--- src/rtl/ieee754_add_arbiter_pkg.sv ---
// Shared constants, requester ID encodings and the result payload type.
package ieee754_add_arbiter_pkg;

  localparam int unsigned FP_W     = 32;
  localparam int unsigned EXP_W    = 8;
  localparam int unsigned FRAC_W   = 23;
  localparam int unsigned SIGN_BIT = 31;
  localparam int unsigned MANT_W   = FRAC_W + 1;

  localparam logic ID_REQ0 = 1'b0;
  localparam logic ID_REQ1 = 1'b1;

  typedef struct packed {
    logic [FP_W-1:0] data;
    logic            id;
    logic            sign_err;
  } res_t;

endpackage

--- src/rtl/ieee754_add_arbiter_rr.sv ---
// Two-way round-robin arbiter: combinational grant plus the priority register.
// Ports: clk, rst (sync, active high); valid0/valid1 requests; can_accept from
// the output stage; grant0_c/grant1_c combinational grants.
module rr_arbiter2 #(
  parameter logic PRIO_INIT = 1'b0
) (
  input  logic clk,
  input  logic rst,
  input  logic valid0,
  input  logic valid1,
  input  logic can_accept,
  output logic grant0_c,
  output logic grant1_c
);

  logic prio_q, prio_d;

  // Grant and priority update; priority only moves on an actual accept.
  always_comb begin
    grant0_c = valid0 & (~valid1 | ~prio_q);
    grant1_c = valid1 & (~valid0 | prio_q);
    prio_d   = prio_q;
    if (can_accept & grant0_c) begin
      prio_d = 1'b1;
    end else if (can_accept & grant1_c) begin
      prio_d = 1'b0;
    end
  end

  always_ff @(posedge clk) begin
    if (rst) prio_q <= PRIO_INIT;
    else     prio_q <= prio_d;
  end

endmodule

--- src/rtl/ieee754_adder.sv ---
// Combinational single-precision adder for positive operands.
// Sign bits are ignored, the aligned smaller operand is truncated (no rounding),
// and NaN/Inf are not handled.
// Ports: a, b operands; sum_c = |a| + |b| (sign bit always 0).
module ieee754_adder
  import ieee754_add_arbiter_pkg::*;
(
  input  logic [FP_W-1:0] a,
  input  logic [FP_W-1:0] b,
  output logic [FP_W-1:0] sum_c
);

  logic [EXP_W-1:0]  ea, eb, e_big, e_small, e_diff, e_res;
  logic [MANT_W-1:0] ma, mb, m_big, m_small, m_shift;
  logic [MANT_W:0]   m_sum;
  logic [FRAC_W-1:0] f_res;

  always_comb begin
    // Zero/denormal operands carry no hidden bit and sit at effective exponent 1.
    ea = (a[FP_W-2:FRAC_W] == '0) ? EXP_W'(1) : a[FP_W-2:FRAC_W];
    eb = (b[FP_W-2:FRAC_W] == '0) ? EXP_W'(1) : b[FP_W-2:FRAC_W];
    ma = {|a[FP_W-2:FRAC_W], a[FRAC_W-1:0]};
    mb = {|b[FP_W-2:FRAC_W], b[FRAC_W-1:0]};
    if (ea >= eb) begin
      e_big = ea; e_small = eb; m_big = ma; m_small = mb;
    end else begin
      e_big = eb; e_small = ea; m_big = mb; m_small = ma;
    end
    e_diff  = e_big - e_small;
    m_shift = m_small >> e_diff;
    m_sum   = {1'b0, m_big} + {1'b0, m_shift};
    if (m_sum[MANT_W]) begin
      e_res = e_big + EXP_W'(1);
      f_res = m_sum[FRAC_W:1];
    end else begin
      // Without a hidden bit the sum is denormal and encodes with exponent 0.
      e_res = m_sum[FRAC_W] ? e_big : '0;
      f_res = m_sum[FRAC_W-1:0];
    end
    sum_c = {1'b0, e_res, f_res};
  end

endmodule

--- src/rtl/ieee754_add_arbiter.sv ---
// Shares one ieee754_adder between two valid/ready requesters with round-robin
// arbitration; the sum is registered with a requester ID and a sign flag, and
// output handshakes are counted.
// Ports: clk, rst (sync, active high); req{0,1}_valid/_ready/_a/_b requester
// handshakes; res_valid/res_ready/res_data/res_id/res_sign_err result
// handshake; op_count wrapping count of output handshakes.
module ieee754_add_arbiter
  import ieee754_add_arbiter_pkg::*;
#(
  parameter logic        PRIO_INIT = 1'b0,
  parameter int unsigned COUNT_W   = 16
) (
  input  logic               clk,
  input  logic               rst,
  input  logic               req0_valid,
  output logic               req0_ready,
  input  logic [FP_W-1:0]    req0_a,
  input  logic [FP_W-1:0]    req0_b,
  input  logic               req1_valid,
  output logic               req1_ready,
  input  logic [FP_W-1:0]    req1_a,
  input  logic [FP_W-1:0]    req1_b,
  output logic               res_valid,
  input  logic               res_ready,
  output logic [FP_W-1:0]    res_data,
  output logic               res_id,
  output logic               res_sign_err,
  output logic [COUNT_W-1:0] op_count
);

  logic               can_accept_c, grant0_c, grant1_c;
  logic [FP_W-1:0]    op_a_c, op_b_c, sum_c;
  res_t               res_q, res_d;
  logic               res_valid_q, res_valid_d;
  logic [COUNT_W-1:0] op_count_q, op_count_d;

  // The output register may be refilled in the same cycle it drains.
  assign can_accept_c = ~res_valid_q | res_ready;

  rr_arbiter2 #(.PRIO_INIT(PRIO_INIT)) u_arb (
    .clk        (clk),
    .rst        (rst),
    .valid0     (req0_valid),
    .valid1     (req1_valid),
    .can_accept (can_accept_c),
    .grant0_c   (grant0_c),
    .grant1_c   (grant1_c)
  );

  assign req0_ready = grant0_c & can_accept_c;
  assign req1_ready = grant1_c & can_accept_c;

  assign op_a_c = grant1_c ? req1_a : req0_a;
  assign op_b_c = grant1_c ? req1_b : req0_b;

  ieee754_adder u_add (
    .a     (op_a_c),
    .b     (op_b_c),
    .sum_c (sum_c)
  );

  // Output register and counter next state.
  always_comb begin
    res_d       = res_q;
    res_valid_d = res_valid_q;
    op_count_d  = op_count_q;
    if (res_valid_q & res_ready) begin
      res_valid_d = 1'b0;
      op_count_d  = op_count_q + COUNT_W'(1);
    end
    if (req0_ready | req1_ready) begin
      res_valid_d    = 1'b1;
      res_d.data     = sum_c;
      res_d.id       = req1_ready ? ID_REQ1 : ID_REQ0;
      res_d.sign_err = op_a_c[SIGN_BIT] | op_b_c[SIGN_BIT];
    end
  end

  always_ff @(posedge clk) begin
    if (rst) begin
      res_q       <= '0;
      res_valid_q <= 1'b0;
      op_count_q  <= '0;
    end else begin
      res_q       <= res_d;
      res_valid_q <= res_valid_d;
      op_count_q  <= op_count_d;
    end
  end

  assign res_valid    = res_valid_q;
  assign res_data     = res_q.data;
  assign res_id       = res_q.id;
  assign res_sign_err = res_q.sign_err;
  assign op_count     = op_count_q;

endmodule

--- config.mk ---
export PLATFORM = ihp-sg13g2
export DESIGN_NAME = ieee754_add_arbiter
export DESIGN_NICKNAME = d
export VERILOG_FILES = /design/src/rtl/ieee754_add_arbiter_pkg.sv /design/src/rtl/ieee754_add_arbiter_rr.sv /design/src/rtl/ieee754_adder.sv /design/src/rtl/ieee754_add_arbiter.sv
export SDC_FILE = /design/constraint.sdc
export NUM_CORES = 1
export LEC_CHECK = 0
export BUFFER_PORTS_ARGS = -buffer_cell sg13g2_buf_2
export CORE_ASPECT_RATIO = 1.75
export CORE_MARGIN = 25
export CORE_UTILIZATION = 41
export DETAILED_ROUTE_END_ITERATION = 10
export SLEW_MARGIN = 20
export SYNTH_ARGS = -nofsm -noshare
export SYNTH_HDL_FRONTEND = slang
export SYNTH_SLANG_ARGS = --single-unit
--- constraint.sdc ---
create_clock -name clk -period 4.79 [get_ports clk]
set_clock_uncertainty 0.2 [all_clocks]
set_input_delay 0.2395 -clock clk [delete_from_list [all_inputs] [get_ports clk]]
set_output_delay 0.2395 -clock clk [all_outputs]
set_load 0.01 [all_outputs]
# ---- Word level (Yosys, flattened, before mapping)
# Index checks and enable logic that the tools add are counted.
# W data, S select, Z words.
dict set report totals {
  wordCells 48
  reg_bits 51
  output_inout_bits 53
  input_bits 133
}
dict set report classes {
  add_sub_neg 4
  bitwise_logic 14
  magnitude_cmp 1
  n_shift 1
  mux 16
  reduce_logical 6
}
# op count
set ops {}
lappend ops {{$mux W32} 2}
lappend ops {{$mux W24} 2}
lappend ops {{$mux W8} 6}
lappend ops {{$add A24 B24 Y25} 1}
lappend ops {{$shr A24 B8 Y24} 1}
lappend ops {{$mux W23} 1}
lappend ops {{$add A16 B1 Y16 const B} 1}
lappend ops {{$logic_not A8 Y1} 2}
lappend ops {{$reduce_or A8 Y1} 2}
lappend ops {{$add A8 B1 Y8 const B} 1}
lappend ops {{$ge A8 B8 Y1} 1}
lappend ops {{$sub A8 B8 Y8} 1}
lappend ops {{$and A1 B1 Y1} 5}
lappend ops {{$mux W1} 5}
lappend ops {{$or A1 B1 Y1} 5}
lappend ops {{$not A1 Y1} 4}
lappend ops {{$reduce_bool A2 Y1} 2}

# ---- Longest topological paths before layout
dict set report depth {
  ltp_word 13
  mapped_depth 37
  ltp_nobuf 22
}

# ---- Hierarchy
# A second synthesis with hierarchy kept.
dict set report hier_totals {
  hier_cells 1192
  area_unflattened_um2 15694.0
}
# module area_each_um2 cells_per_inst instances seq_area_each_um2
set by_module_without_submodules {}
lappend by_module_without_submodules {ieee754_adder 10138.3 872 1 0.0}
lappend by_module_without_submodules {ieee754_add_arbiter 5430.5 310 1 2498.4}
lappend by_module_without_submodules {rr_arbiter2 125.2 10 1 49.0}

# ---- Least setup slack after synthesis
# Ideal clock, no wire load.
dict set report synth_timing {
  path_type {register to register}
  from {reg u_arb.prio_q}
  to {reg res_q, in the netlist res_data[29]}
  path_buffers 11
  stages_incl_launch_ff 34
  period_less_slack_ns 4.130
  slack_ns 0.660
  setup_time_ns 0.122
  arrival_time_ns 3.807
  t_required_ns 4.468
  path_cell_list {dfrbpq_1 -> buf_8 -> nand2b_1 -> buf_4 -> a221oi_1 -> a21o_2 -> nand3_1 -> buf_4 -> a221oi_1 -> buf_4 -> mux2_1 -> or3_1 -> a22oi_1 -> buf_2 -> and4_1 -> buf_4 -> a221oi_1 -> buf_2 -> and2_1 -> buf_2 -> nand2_2 -> nand4_1 -> buf_4 -> a221oi_1 -> a221oi_1 -> nand2b_2 -> a221oi_1 -> a221oi_1 -> buf_4 -> or4_1 -> buf_4 -> nand2b_1 -> xor2_1 -> a21oi_2}
}
dict set report synth_via {
  elab_chain_cells 12
  elab_cells_between_ends 27
  cone_classes {add/sub: 3; order compare: 1; shift: 1; mux: 10; bitwise: 8; reduce/logical: 4}
}
# item line
set synth_lines {}
lappend synth_lines {{from (decl)} ieee754_add_arbiter_rr.sv:16} ;# logic prio_q, prio_d;
lappend synth_lines {{from (signal assigned)} ieee754_add_arbiter_rr.sv:32} ;# else prio_q <= prio_d;
lappend synth_lines {{$or A1 B1 Y1} ieee754_add_arbiter_rr.sv:21} ;# grant1_c = valid1 & (~valid0 | prio_q);
lappend synth_lines {{$and A1 B1 Y1} ieee754_add_arbiter_rr.sv:21}
lappend synth_lines {{$mux W32 (on tied branches)} {ieee754_add_arbiter.sv:53, ieee754_add_arbiter.sv:54}}
lappend synth_lines {{$logic_not A8 Y1 (on tied branches)} {ieee754_adder.sv:20, ieee754_adder.sv:21}}
lappend synth_lines {{$mux W8 (on tied branches)} {ieee754_adder.sv:20, ieee754_adder.sv:21}}
lappend synth_lines {{$ge A8 B8 Y1} ieee754_adder.sv:24} ;# if (ea >= eb) begin
lappend synth_lines {{$mux W8} ieee754_adder.sv:24}
lappend synth_lines {{$sub A8 B8 Y8} ieee754_adder.sv:29} ;# e_diff = e_big - e_small;
lappend synth_lines {{$shr A24 B8 Y24} ieee754_adder.sv:30} ;# m_shift = m_small >> e_diff;
lappend synth_lines {{$add A24 B24 Y25} ieee754_adder.sv:31} ;# m_sum = {1'b0, m_big} + {1'b0, m_shift};
lappend synth_lines {{$mux W8} ieee754_adder.sv:37} ;# e_res = m_sum[FRAC_W] ? e_big : '0;
lappend synth_lines {{$mux W8} ieee754_adder.sv:32} ;# if (m_sum[MANT_W]) begin
lappend synth_lines {{to (signal assigned)} ieee754_add_arbiter.sv:85} ;# res_q <= res_d;
lappend synth_lines {{to (decl)} ieee754_add_arbiter.sv:33} ;# res_t res_q, res_d;
# Several ways; a longest one is shown, not always the timed one.
# A chain may end at the register's enable or synchronous reset.

# ---- Worst setup path in the final report
# Ends and elaborated chain as after synthesis.

==> flow_metrics.tcl <==
set metrics [dict create \
    drv_fanout 0 \
    outcome "finished, final reports clean" \
    drive_gt1_frac 0.161 \
    ir_drop_mv 1.38 \
    clock_latency_ps 210 \
    drv_slew 0 \
    cts_sinks 51 \
    via_per_inst 6.58 \
    area_growth_pct 12.7 \
    synth.avg_cell_area_um2 12.6 \
    pwr-share-seq 0.257 \
    final_common_cell "buf_2" \
    required_ps 4680 \
    hold_violations 0 \
    rows 72 \
    drtAntennaViolNets 0 \
    cp-start-kind "register" \
    r2r_end "res_data[29]" \
    ys_types 41 \
    crit_arrival_ps 4440 \
    grt_pass1_wl_um 72300 \
    clkSlewWorstSetupHoldPaths_ps 30 \
    power.total_w 0.00262 \
    synth_area_um2 17600 \
    die_area_um2 67000 \
    drt_iter0_drc 826 \
    setup_ws_ps 243 \
    critPathCaptureType "register" \
    tap_cells 0 \
    post-place-ws_ps -68.4 \
    p_sw_w 0.000978 \
    relSlewSlack 0.845 \
    switching_share 0.373 \
    r2r_setup_slack_ps 240 \
    yosys_warnings 1 \
    num_vias 11002 \
    hold_path_class "input port to register" \
    dieHeight_um 324 \
    core_area_um2 42500 \
    p_leak_nw 1500 \
    fp.dieW_um 207 \
    cts-root-buf "buf_8" \
    ys_seq_area_frac 0.142 \
    port_buffers 184 \
    grt.total_usage 0.0933 \
    initial_core_util 0.415 \
    tightest_slew_ps 389 \
    post_dp_cell_area_um2 19200 \
    min_from "res_ready" \
    drt-pass1-iter-count 5 \
    diodes 0 \
    period_share 0.949 \
    grt_max_degree 9 \
    period_needed_ps 4550 \
    tritoncts "done" \
    hold_buffers 0 \
    worstRegToRegCells 31 \
    crit_path_max_incr_delay_ps 250 \
    cap_violations 0 \
    power.internal_w 0.00165 \
    ys_seq_elements 51 \
    critPathSlowestCell "or4_1" \
    place.gp.congestion 0.556 \
    timing.fmax_ghz 0.220 \
    routed_wirelength_um 48400 \
    final_area_um2 19800 \
    grt_pass1_vias 10414 \
    p_clk_frac 0.146 \
    cts_made_buffers 9 \
    critPathKind "register to register" \
    power_density_nw_per_um2 132 \
    io_pins 186 \
    finalSetupViolCount 0 \
    nets 1802 \
    whs_path_depth 4 \
    cp_max_fo 8 \
    antenna_found_initial 0 \
    worstReg2RegStart "u_arb.prio_q" \
    postSynthCellCount 1396 \
    combPwrFrac 0.597 \
    avgRoutedWirePerCell_um 28.9 \
    mostFrequentLayoutCells "217 x buf_2, 176 x buf_1, 137 x nor2_1" \
    clockBufferDepth 2 \
    cts_htree_levels 3 \
    grt.overflow.total 0 \
    n_fill_cell 2701 \
    drc 0 \
    dpl.hpwl_um 42400 \
    holdPathEnd "op_count[0]" \
]
## metrics by stage
step           hold WS [ps]   util  setup TNS (ps)  cells
2_1_floorplan          87.0      -               0   1446
3_3_place_gp           79.8  0.451               0   1632
3_5_place_dp           88.1  0.452            -180   1633
4_1_cts                73.4  0.461               0   1648
5_1_grt                87.5  0.467            -142   1672
6_report               83.9  0.467               0   1672
## final cells by class
type | count | area [µm²] | share of cell area
tie | 52 | 377 | 0.0190
clock inverter | 5 | 27.2 | 0.00137
inverter | 74 | 405 | 0.0204
timing repair buffer | 406 | 3510 | 0.177
sequential | 51 | 2500 | 0.126
multi-input combinational | 1075 | 12600 | 0.637
clock buffer | 9 | 386 | 0.0195
## worst max path at each step
| stage | from | slack, ps | cells past startpoint | endpoint |
|---|---|---|---|---|
| detailed placement | req0_valid | -70 | 30 | res_data[29] |
| CTS | u_arb.prio_q | 20 | 31 | res_data[29] |
| global placement | req1_a[28] | 150 | 29 | res_data[29] |
| finish | u_arb.prio_q | 240 | 31 | res_data[29] |
| global route | u_arb.prio_q | -40 | 30 | res_data[29] |
| floorplan | u_arb.prio_q | 660 | 33 | res_data[29] |
## state kept, by name, summed over array words and instances, names as in the netlist
name,cells
op_count,16
res_data,31
res_id,1
res_sign_err,1
res_valid,1
u_arb.prio_q,1
## what timing repair did
action                                  CTS  global route
endpoints found under the setup margin    1            31
pin swaps                                 1            17
setup buffers                             1            25
resized for setup                         0            15
## power groups by stage
stage / Combinational (W) / Sequential (W) / Clock (W)
3_5_place_dp: 0.00153 / 0.000680 / 0
2_1_floorplan: 0.00118 / 0.000686 / 0
4_1_cts: 0.00154 / 0.000676 / 0.000389
5_1_grt: 0.00171 / 0.000680 / 0.000407
3_3_place_gp: 0.00152 / 0.000678 / 0
6_report: 0.00157 / 0.000674 / 0.000384
## metal layers
metal,part of all wire,wire length [µm],GRT usage,vias up
Metal1,-,-,-,5459
Metal4,0.088,4250,0.00863,9
Metal3,0.41,19900,0.134,472
Metal5,0.0011,55,0,-
Metal2,0.50,24200,0.242,5062
## critical path: cells and delay by family (launching register included)
family	cells	cell delay (ps)
buffers and inverters	9	1080
AOI/OAI and AO/OA	10	1350
xor gates and xnor gates	2	280
muxes	2	200
and+or+nand+nor	8	1100
DFF	1	210
## synth_stat cells (all sizes together)
cell | n | area [µm²]
mux2 | 55 | 998
or4 | 5 | 72.6
mux4 | 52 | 1980
nand3 | 42 | 381
nor2 | 139 | 1020
tielo | 1 | 7.26
nand2 | 115 | 842
a221oi | 47 | 682
dfrbpq | 51 | 2500
o21ai | 80 | 726
nand2b | 39 | 359
and4 | 16 | 232
or3 | 11 | 140
buf | 194 | 2080
xor2 | 26 | 377
a22oi | 49 | 532
inv | 74 | 403
and3 | 9 | 114
tiehi | 1 | 7.26
or2 | 20 | 181
nor4 | 13 | 174
nand4 | 15 | 163
nor3 | 38 | 374
and2 | 52 | 472
nor2b | 41 | 386
a21oi | 108 | 1020
a21o | 57 | 728
nand3b | 3 | 38.1
xnor2 | 43 | 624
## cells by family after synthesis
group,Yosys count,synth area share
flops,51,0.142
simple gates,558,0.281
xor+xnor,69,0.0569
buf+inv,268,0.141
compound gates,341,0.209
mux,107,0.169
other cells,2,0.000825
(Power assumes the default switching activity.)
